==> config.mk <==
export PLATFORM = ihp-sg13g2
export DESIGN_NAME = tmp_seq_ctrl
export DESIGN_NICKNAME = d
export VERILOG_FILES = /design/src/rtl/tmp_seq_ctrl.sv
export SDC_FILE = /design/constraint.sdc
export NUM_CORES = 1
export LEC_CHECK = 0
export BUFFER_PORTS_ARGS = -buffer_cell sg13g2_buf_2
export CAP_MARGIN = 20
export CORE_MARGIN = 20
export CORE_UTILIZATION = 55
export CTS_CLUSTER_SIZE = 6
export DETAILED_ROUTE_END_ITERATION = 12
export GPL_TIMING_DRIVEN = 0
export PLACE_DENSITY_LB_ADDON = 0.3
export SLEW_MARGIN = 10
export SYNTH_ARGS = -nofsm -noshare
export SYNTH_HDL_FRONTEND = slang
export SYNTH_SLANG_ARGS = --single-unit
==> constraint.sdc <==
create_clock -name clk -period 2.5 [get_ports clk]
set_clock_uncertainty 0.2 [all_clocks]
set_input_delay 0.25 -clock clk [delete_from_list [all_inputs] [get_ports clk]]
set_output_delay 0.25 -clock clk [all_outputs]
set_load 0.1 [all_outputs]
==> src/rtl/tmp_seq_ctrl.sv <==
// ----------------------------------------------------------------------------
// tmp_seq_ctrl
//
// Switch sequencer for the temperature sensor front-end. It produces the
// precharge pulse and the non-overlapping small-diode (PII1/PII2) and
// big-diode (PI1/PI2) phase switches. During the big-diode phase it steers
// the charge source/sink from the comparator. It also runs an incremental
// delta-sigma conversion: SETUP_PERIODS uncounted settling periods, then OSR
// counted periods. At the end the count of cmp=1 decisions is registered and
// flagged with a one-cycle valid pulse.
//
// One period is BLANK_D (1) + DIODE (DIODE_CYC) + BLANK_B (1) + BIGDIODE
// (BIG_CYC) cycles. Every BIGDIODE cycle is one comparator decision.
//
// Parameters
//   DIODE_CYC      cycles the small-diode phase is held (>= 1)
//   BIG_CYC        cycles the big-diode phase is held, i.e. decisions per
//                  period (>= 1)
//   SETUP_PERIODS  uncounted settling periods per conversion (>= 0)
//   OSR            counted periods per conversion (>= 1)
//   RES_W          result width, wide enough for OSR*BIG_CYC
//
// Ports
//   clk         system clock, rising edge
//   reset       synchronous reset, active low
//   start       single-shot request, only looked at in IDLE
//   continuous  back-to-back conversions, looked at in IDLE and DONE
//   cmp         comparator output, sampled at the end of each BIGDIODE cycle
//   preChrg     precharge switch
//   PII1, PII2  small-diode phase switches
//   PI1, PI2    big-diode phase switches
//   src_n       current source enable, active low
//   snk         current sink enable
//   busy        conversion in progress (PRECHARGE through DONE)
//   result      cmp=1 decisions counted in the last conversion
//   valid       one-cycle pulse when result updates
// ----------------------------------------------------------------------------
module tmp_seq_ctrl #(
   parameter int DIODE_CYC     = 1,
   parameter int BIG_CYC       = 3,
   parameter int SETUP_PERIODS = 30,
   parameter int OSR           = 256,
   localparam int RES_W        = $clog2(OSR*BIG_CYC+1)
) (
   input  logic             clk,
   input  logic             reset,
   input  logic             start,
   input  logic             continuous,
   input  logic             cmp,
   output logic             preChrg,
   output logic             PII1,
   output logic             PII2,
   output logic             PI1,
   output logic             PI2,
   output logic             src_n,
   output logic             snk,
   output logic             busy,
   output logic [RES_W-1:0] result,
   output logic             valid
);

   // Period index runs 0 .. SETUP_PERIODS+OSR-1 within one conversion.
   localparam int TOTAL_PERIODS = SETUP_PERIODS + OSR;
   localparam int PER_W         = $clog2(TOTAL_PERIODS + 1);

   // The phase counter times whichever of the two held phases is longer.
   localparam int PH_MAX = (DIODE_CYC > BIG_CYC) ? DIODE_CYC : BIG_CYC;
   localparam int PH_W   = $clog2(PH_MAX + 1);

   localparam logic [PER_W-1:0] LAST_PERIOD = PER_W'(TOTAL_PERIODS - 1);
   localparam logic [PER_W-1:0] FIRST_COUNTED = PER_W'(SETUP_PERIODS);
   localparam logic [PH_W-1:0]  DIODE_LAST = PH_W'(DIODE_CYC - 1);
   localparam logic [PH_W-1:0]  BIG_LAST   = PH_W'(BIG_CYC - 1);

   localparam logic [2:0] S_IDLE      = 3'd0;
   localparam logic [2:0] S_PRECHARGE = 3'd1;
   localparam logic [2:0] S_BLANK_D   = 3'd2;
   localparam logic [2:0] S_DIODE     = 3'd3;
   localparam logic [2:0] S_BLANK_B   = 3'd4;
   localparam logic [2:0] S_BIGDIODE  = 3'd5;
   localparam logic [2:0] S_DONE      = 3'd6;

   logic [2:0]       state;
   logic [2:0]       state_nxt;
   logic [PH_W-1:0]  phase_cnt;
   logic [PH_W-1:0]  phase_nxt;
   logic [PER_W-1:0] period_cnt;
   logic [PER_W-1:0] period_nxt;
   logic [RES_W-1:0] acc;
   logic [RES_W-1:0] acc_nxt;
   logic             count_en;
   logic             phase_end;

   // A decision is counted only once the settling periods are over. The
   // accumulator can never exceed OSR*BIG_CYC, so no saturation is needed.
   always_comb begin
      count_en = (state == S_BIGDIODE) && cmp && (period_cnt >= FIRST_COUNTED);
   end

   // End of the currently held phase, valid in DIODE and BIGDIODE only.
   always_comb begin
      phase_end = 1'b0;
      if (state == S_DIODE) begin
         phase_end = (phase_cnt == DIODE_LAST);
      end else if (state == S_BIGDIODE) begin
         phase_end = (phase_cnt == BIG_LAST);
      end
   end

   // Next-state and counter logic. PRECHARGE wipes every counter so that
   // each conversion starts clean, whether entered from IDLE or from DONE.
   always_comb begin
      state_nxt  = state;
      phase_nxt  = phase_cnt;
      period_nxt = period_cnt;
      acc_nxt    = acc;

      if (count_en) begin
         acc_nxt = acc + RES_W'(1);
      end

      case (state)
         S_IDLE: begin
            if (start || continuous) begin
               state_nxt = S_PRECHARGE;
            end
         end

         S_PRECHARGE: begin
            state_nxt  = S_BLANK_D;
            phase_nxt  = '0;
            period_nxt = '0;
            acc_nxt    = '0;
         end

         S_BLANK_D: begin
            state_nxt = S_DIODE;
            phase_nxt = '0;
         end

         S_DIODE: begin
            if (phase_end) begin
               state_nxt = S_BLANK_B;
               phase_nxt = '0;
            end else begin
               phase_nxt = phase_cnt + PH_W'(1);
            end
         end

         S_BLANK_B: begin
            state_nxt = S_BIGDIODE;
            phase_nxt = '0;
         end

         S_BIGDIODE: begin
            if (phase_end) begin
               phase_nxt = '0;
               if (period_cnt == LAST_PERIOD) begin
                  state_nxt = S_DONE;
               end else begin
                  state_nxt  = S_BLANK_D;
                  period_nxt = period_cnt + PER_W'(1);
               end
            end else begin
               phase_nxt = phase_cnt + PH_W'(1);
            end
         end

         S_DONE: begin
            state_nxt = continuous ? S_PRECHARGE : S_IDLE;
         end

         default: begin
            state_nxt = S_IDLE;
         end
      endcase
   end

   // State and counter registers.
   always_ff @(posedge clk) begin
      if (!reset) begin
         state      <= S_IDLE;
         phase_cnt  <= '0;
         period_cnt <= '0;
         acc        <= '0;
      end else begin
         state      <= state_nxt;
         phase_cnt  <= phase_cnt == phase_cnt ? phase_nxt : phase_nxt;
         period_cnt <= period_nxt;
         acc        <= acc_nxt;
      end
   end

   // Phase switches, busy and valid are decoded from the next state so that
   // the registered outputs line up with the state register in each cycle.
   // The blank states guarantee PI* and PII* are never high together.
   always_ff @(posedge clk) begin
      if (!reset) begin
         preChrg <= 1'b0;
         PII1    <= 1'b0;
         PII2    <= 1'b0;
         PI1     <= 1'b0;
         PI2     <= 1'b0;
         busy    <= 1'b0;
         valid   <= 1'b0;
      end else begin
         preChrg <= (state_nxt == S_PRECHARGE);
         PII1    <= (state_nxt == S_BLANK_D) || (state_nxt == S_DIODE);
         PII2    <= (state_nxt == S_DIODE);
         PI1     <= (state_nxt == S_BLANK_B) || (state_nxt == S_BIGDIODE);
         PI2     <= (state_nxt == S_BIGDIODE);
         busy    <= (state_nxt != S_IDLE);
         valid   <= (state_nxt == S_DONE);
      end
   end

   // Charge pulses follow their decision by one cycle: they are registered
   // from the current state and cmp, not from the next state. After the last
   // BIGDIODE cycle of a period the pulse lands in BLANK_D or DONE.
   always_ff @(posedge clk) begin
      if (!reset) begin
         src_n <= 1'b1;
         snk   <= 1'b0;
      end else begin
         src_n <= !((state == S_BIGDIODE) && cmp);
         snk   <= (state == S_BIGDIODE) && !cmp;
      end
   end

   // The result is loaded on the edge that enters DONE. acc_nxt already
   // includes the final decision taken on that same edge.
   always_ff @(posedge clk) begin
      if (!reset) begin
         result <= '0;
      end else if (state_nxt == S_DONE) begin
         result <= acc_nxt;
      end
   end

endmodule
==> results by group, run 1 <==
CTS
  – Num CTS Buffers: 9
  – Clk buf depth: 2
  – Clk slew on worst S/H paths: 0.04 ns
  – Num Clock Sinks: 43
  – Clock Latency Late Sink: 0.23 ns
  – Post-CTS sizing: 0
  – Clk Tree Root Cell: buf_4
  – TritonCTS clock tree: built
  – H-tree depth: 3

Synth
  – Post-synth top flop: dfrbpq_1
  – Post-synthesis cell area: 4180 um2
  – Synth Register Bits: 43
  – Sequential-to-total area share from yosys stat: 0.504
  – Synth cell types: 32
  – Cell taking the most area after synthesis: dfrbpq_1
  – Synth Warn #: 1
  – Post-synth top area share: 0.504
  – Syn_area_per_cell: 16.8 um2
  – Top cells by area, synth: dfrbpq_1 (50%), mux2_1 (8.3%), nor2_1 (5.0%)
  – Mapped Cells: 249

Finish
  – Most frequent cells in the layout: dfrbpq_1 (43), tiehi (43), nor2_1 (29)
  – Antenna cell count: 0
  – Fill count: 358
  – Area grow syn2layout: 18.3%
  – Nets: 342
  – Share of cells above drive strength 1: 0.115

Timing
  – Setup Viol. Count Final: 0
  – Fin crit period: 1.92 ns
  – Setup TNS: 0 ns
  – RSZ-0062 raised after global routing: false
  – Max-fanout violation count: 0
  – Final Hold Vio Count: 0
  – Slew Limit Fails: 0
  – Hold slack: 0.0400 ns
  – Fmax: 520 MHz
  – Slew @ Worst Pin: 0.353 ns
  – Final Cycle Share: 0.769
  – Max-slew headroom: 0.859

Global route
  – Gr ovfl total: 0
  – Total global routing track utilization: 0.0647
  – Largest net degree at the start of global routing: 9
  – Vias in the first global route: 1,974
  – Initial antenna violation count: 0
  – First-pass GRT wire length: 11.7 mm

Setup path
  – WS Path Type: register to register
  – Crit start category: register
  – CP Capture Type: register
  – Crit path max fanout: 8
  – Slowest cell on crit path: nand3b_1
  – Critical Path RT: 2.41 ns
  – Most frequent CP cell: buf_1
  – Critical Path AT: 1.83 ns
  – Worst stage delay on the critical path: 0.28 ns
  – CP Cell Sequence: buf_8 > buf_1 > nand3b_1 > nor4_2 > a21oi_2 > nor3_2 > buf_1 > mux2_1

Floorplan
  – Row Count: 22
  – Die area: 16,200 um2
  – I/O pins: 24
  – Core Area: 7220 um2
  – Die Height: 127 um
  – Tap cells: 0
  – Die width: 127 um
  – Initial core utilization: 0.578

Place
  – Port Buffers: 22
  – Gp weighted congestion: 0.480
  – Placed wire-length estimate: 5.55 mm

Flow run
  – # Max-Cap Violations: 0

Routing
  – Via count: 1,947
  – Drt pass-1 iters: 4
  – Drc violations: 0
  – Detail Route Antenna Nets: 0
  – DRT iter0 DRCs: 113
  – Average via count per standard cell: 5.73
  – Routed WL: 7.13 mm
  – Routed wire per std cell: 21.0 um

Power
  – P_leak: 164 nW
  – PwrDens: 305 nW/um2
  – Peak supply drop: 2.29 mV
  – Overall power: 1.51 mW

Outcome
  – Status: finished, final reports clean

Hold path
  – Hold Path Class: input pin to register
[report_power, final]
part | internal, mW | total (mW) | switching, mW
sequential | 0.962 | 0.970 | 0.00796
clock | 0.138 | 0.289 | 0.151
combinational | 0.0697 | 0.249 | 0.180
[cell families (layout without fill, tap and decap cells)]
family,count (synthesis),count (layout),synth area share
buffers and inverters,24,73,0.0430
multiplexers,19,19,0.0825
other,1,43,0.00174
flip-flops,43,43,0.504
XOR/XNOR,6,6,0.0208
AO/OA/AOI/OAI,30,30,0.0772
AND/OR/NAND/NOR,126,126,0.271
[metal layers]
| layer | up-vias | routed length [um] | track usage |
|---|---|---|---|
| Metal1 | 1037 | - | - |
| Metal5 | - | 0 | 0 |
| Metal4 | 0 | 309 | 0 |
| Metal2 | 842 | 3550 | 0.164 |
| Metal3 | 68 | 3270 | 0.102 |
[synth_stat cells, drive strengths merged, types with 4 or more instances]
| master | count |
|---|---|
| nor3 | 10 |
| or2 | 5 |
| o21ai | 7 |
| and4 | 4 |
| nand2b | 7 |
| nor2 | 30 |
| nand3 | 11 |
| and2 | 13 |
| nor2b | 4 |
| dfrbpq | 43 |
| inv | 12 |
| xor2 | 4 |
| a21o | 4 |
| nor4 | 10 |
| buf | 12 |
| a22oi | 11 |
| nand2 | 23 |
| nand4 | 6 |
| a21oi | 6 |
| mux2 | 19 |
[path summary, 6_finish.rpt]
| check | slack, ns | from | cells past startpoint | end |
|---|---|---|---|---|
| worst max-delay path | 0.58 | state[0] | 8 | result[2] |
| worst min-delay path | 0.04 | continuous | 3 | busy |
| worst max register to register | 0.58 | state[0] | 8 | result[2] |
| worst min register to register | 0.09 | result[7] | 2 | result[7] |
[what timing repair did]
item | 4_1_cts | 5_1_grt
endpoints found under the hold margin | 1 | 0
setup buffers | 0 | 0
hold buffers | 1 | 0
[area by class of cell]
type / instances / area (um2) / area share
Multi-Input combinational cell: 181 / 1890 / 0.381
Clock buffer: 9 / 131 / 0.0264
Tie cell: 43 / 312 / 0.0631
Sequential cell: 43 / 2110 / 0.426
Timing Repair Buffer: 35 / 303 / 0.0613
Clock inverter: 5 / 27.2 / 0.00550
Inverter: 12 / 65.3 / 0.0132
Buffer: 12 / 114 / 0.0231
[worst max-delay path, delay by kind of cell (launching register included)]
kind,cells,cell delay (ns)
compound gates,1,0.09
buf+inv,3,0.45
flops,1,0.20
mux,1,0.21
simple gates,3,0.66
[stage by stage]
stage                     setup WS [ns]  instance area, um2   util  cells
after CTS                         0.580                4940  0.684    340
final                             0.578                4940  0.684    340
after global placement            0.762                4680  0.648    313
after floorplan                    1.02                4480      -    291
after detailed placement          0.600                4770  0.660    325
after global routing              0.460                4940  0.684    340
[sequential cells by signal, summed over array words and instances (netlist names)]
name and count:
preChrg 1, acc 10, PI1 1, state 3, period_cnt 9, src_n 1, result 10, PI2 1
busy 1, PII2 1, phase_cnt 2, valid 1, snk 1, PII1 1
Note: power is estimated with default switching activity, not from simulation.
==> run 2, diff against run 1 <==
- CORE_UTILIZATION: 55 -> 53
- clock period: 2.5 -> 1.6 ns (I/O delays scaled with it)
==> run 2 against run 1 <==
Compared with the run above:
- sequential share of layout area down 2.3 points
- cell area up 6.0%
- sequential power up 57%
- via count up 0.87%
- register-to-register slack worse by 0.53 ns
==> results by group, run 2 (synthesized netlist as in run 1, its figures left out) <==
Outcome
  – Status: finished, final reports clean

CTS
  – TritonCTS clock tree: built
  – Clk buf depth: 2
  – Num CTS Buffers: 9
  – Num Clock Sinks: 43
  – Clk slew on worst S/H paths: 0.05 ns
  – Clock Latency Late Sink: 0.22 ns
  – H-tree depth: 3
  – Clk Tree Root Cell: buf_4

Setup path
  – Crit start category: register
  – R2r endpoint: result[3]
  – Crit path max fanout: 8
  – Worst stage delay on the critical path: 0.24 ns
  – Worst Setup SP: period_cnt[0]
  – Worst R2R Path Depth: 8
  – Critical Path RT: 1.51 ns
  – Reg2reg start: period_cnt[0]
  – Slowest cell on crit path: dfrbpq_1
  – WS Path Type: register to register
  – R2R Setup Slk: 0.05 ns
  – Critical Path AT: 1.46 ns
  – CP Cell Sequence: nand4_1 > buf_2 > nor4_2 > buf_1 > a21oi_2 > nor3_2 > buf_8 > mux2_1
  – CP Capture Type: register

Routing
  – Average via count per standard cell: 5.61
  – DR WL Metal4: 285 um
  – Routed wire per std cell: 21.5 um
  – Metal3 wire length: 3.32 mm
  – DRT iter0 DRCs: 113
  – Drc violations: 0
  – Via count: 1,964
  – Routed WL: 7.52 mm
  – Drt pass-1 iters: 4
  – Detail Route Antenna Nets: 0
  – DRT Metal2 WL: 3.92 mm

Timing
  – Max-fanout violation count: 0
  – Slew @ Worst Pin: 0.315 ns
  – Fmax: 645 MHz
  – Fin crit period: 1.55 ns
  – Slew Limit Fails: 0
  – Final Hold Vio Count: 0
  – Final Cycle Share: 0.969
  – Setup Viol. Count Final: 0
  – Max-slew headroom: 0.874
  – Setup TNS: 0 ns

Power
  – Sw Share: 0.230
  – Cell Int Power: 1.86 mW
  – Clock Power Share: 0.190
  – Net switching power: 555 uW
  – Combinational fraction of design power: 0.180
  – Reg power frac: 0.630
  – Overall power: 2.41 mW
  – PwrDens: 461 nW/um2
  – Peak supply drop: 3.00 mV
  – P_leak: 157 nW

Floorplan
  – Tap cells: 0
  – Row Count: 22
  – I/O pins: 24
  – Core Area: 7340 um2
  – Die width: 129 um
  – Die Height: 129 um
  – Initial core utilization: 0.569
  – Die area: 16,600 um2

Finish
  – Share of cells above drive strength 1: 0.191
  – Area grow syn2layout: 25.4%
  – Final Instance Count excl. Fillers: 350
  – Nets: 352
  – Fill count: 352
  – Most frequent cells in the layout: tiehi (43), dfrbpq_1 (40), nor2_1 (29)
  – Reg area: 2110 um2
  – Most common cell after layout, fill and taps aside: tiehi
  – Multi-input logic area: 2000 um2
  – Antenna cell count: 0
  – Top flop regs: acc x10, result x10, period_cnt x9

Global route
  – First-pass GRT wire length: 12.1 mm
  – Initial antenna violation count: 0
  – Gr ovfl total: 0
  – Vias in the first global route: 2,013
  – Largest net degree at the start of global routing: 9
  – Total global routing track utilization: 0.0651

Place
  – Placed wire-length estimate: 5.58 mm
  – Port Buffers: 22
  – Gp weighted congestion: 0.480
  – Placed cells: 325

Hold path
  – Origin of the worst min-delay path: reset
  – WHS Path Cells: 3
  – Hold Path End: result[4]
  – Hold Path Class: input pin to register

Flow run
  – # Max-Cap Violations: 0
run 2: how the worst max path moves through the flow:
stage | end | cells after the start
6_report | result[3] | 8
5_1_grt | result[2] | 8
4_1_cts | result[9] | 8
3_5_place_dp | result[3] | 8
3_3_place_gp | result[2] | 5
2_1_floorplan | result[2] | 6
run 2: power by group through the flow:
stage	Clock (mW)	Combinational (mW)	Sequential (mW)
5_1_grt	0.515	0.463	1.52
4_1_cts	0.471	0.419	1.52
2_1_floorplan	0	0.186	1.64
3_3_place_gp	0	0.360	1.53
6_report	0.459	0.435	1.52
3_5_place_dp	0	0.383	1.54
run 2: per-layer routing:
metal | part of all wire | GRT usage | vias to the layer above
Metal1 | - | - | 1059
Metal2 | 0.52 | 0.168 | 856
Metal3 | 0.44 | 0.100 | 49
Metal4 | 0.038 | 0 | 0
Metal5 | 0 | 0 | -
run 2: final cells by class:
class,count,area share
Multi-Input combinational cell,181,0.382
Inverter,12,0.0125
Clock inverter,5,0.00519
Tie cell,43,0.0596
Timing Repair Buffer,47,0.0966
Clock buffer,9,0.0249
Sequential cell,43,0.403
Buffer,10,0.0163
run 2: repair_timing:
| item | CTS | global route |
|---|---|---|
| endpoints found under the setup margin | 24 | 21 |
| hold buffers | 3 | 0 |
| setup buffers | 3 | 7 |
| gates resized for setup | 25 | 15 |
| endpoints found under the hold margin | 2 | 0 |
| pin swaps | 4 | 14 |
run 2: per-stage QoR:
step | setup WS, ns | cell area (um2) | hold slack (ns) | utilization
finish | 0.0500 | 5240 | 0.0288 | 0.713
global route | -0.0432 | 5240 | 0.0127 | 0.713
detailed placement | -0.317 | 4770 | 0.0911 | 0.649
floorplan | 0.122 | 4480 | 0.0187 | -
CTS | 0.00700 | 5150 | 0.0145 | 0.701
global placement | -0.150 | 4680 | 0.0803 | 0.638
run 2: worst max-delay path, delay by kind of cell (launching register included):
family | cells | cell delay, ns
AO/OA/AOI/OAI | 1 | 0.05
flip-flops | 1 | 0.24
multiplexers | 1 | 0.16
buffers and inverters | 3 | 0.35
AND/OR/NAND/NOR | 3 | 0.42
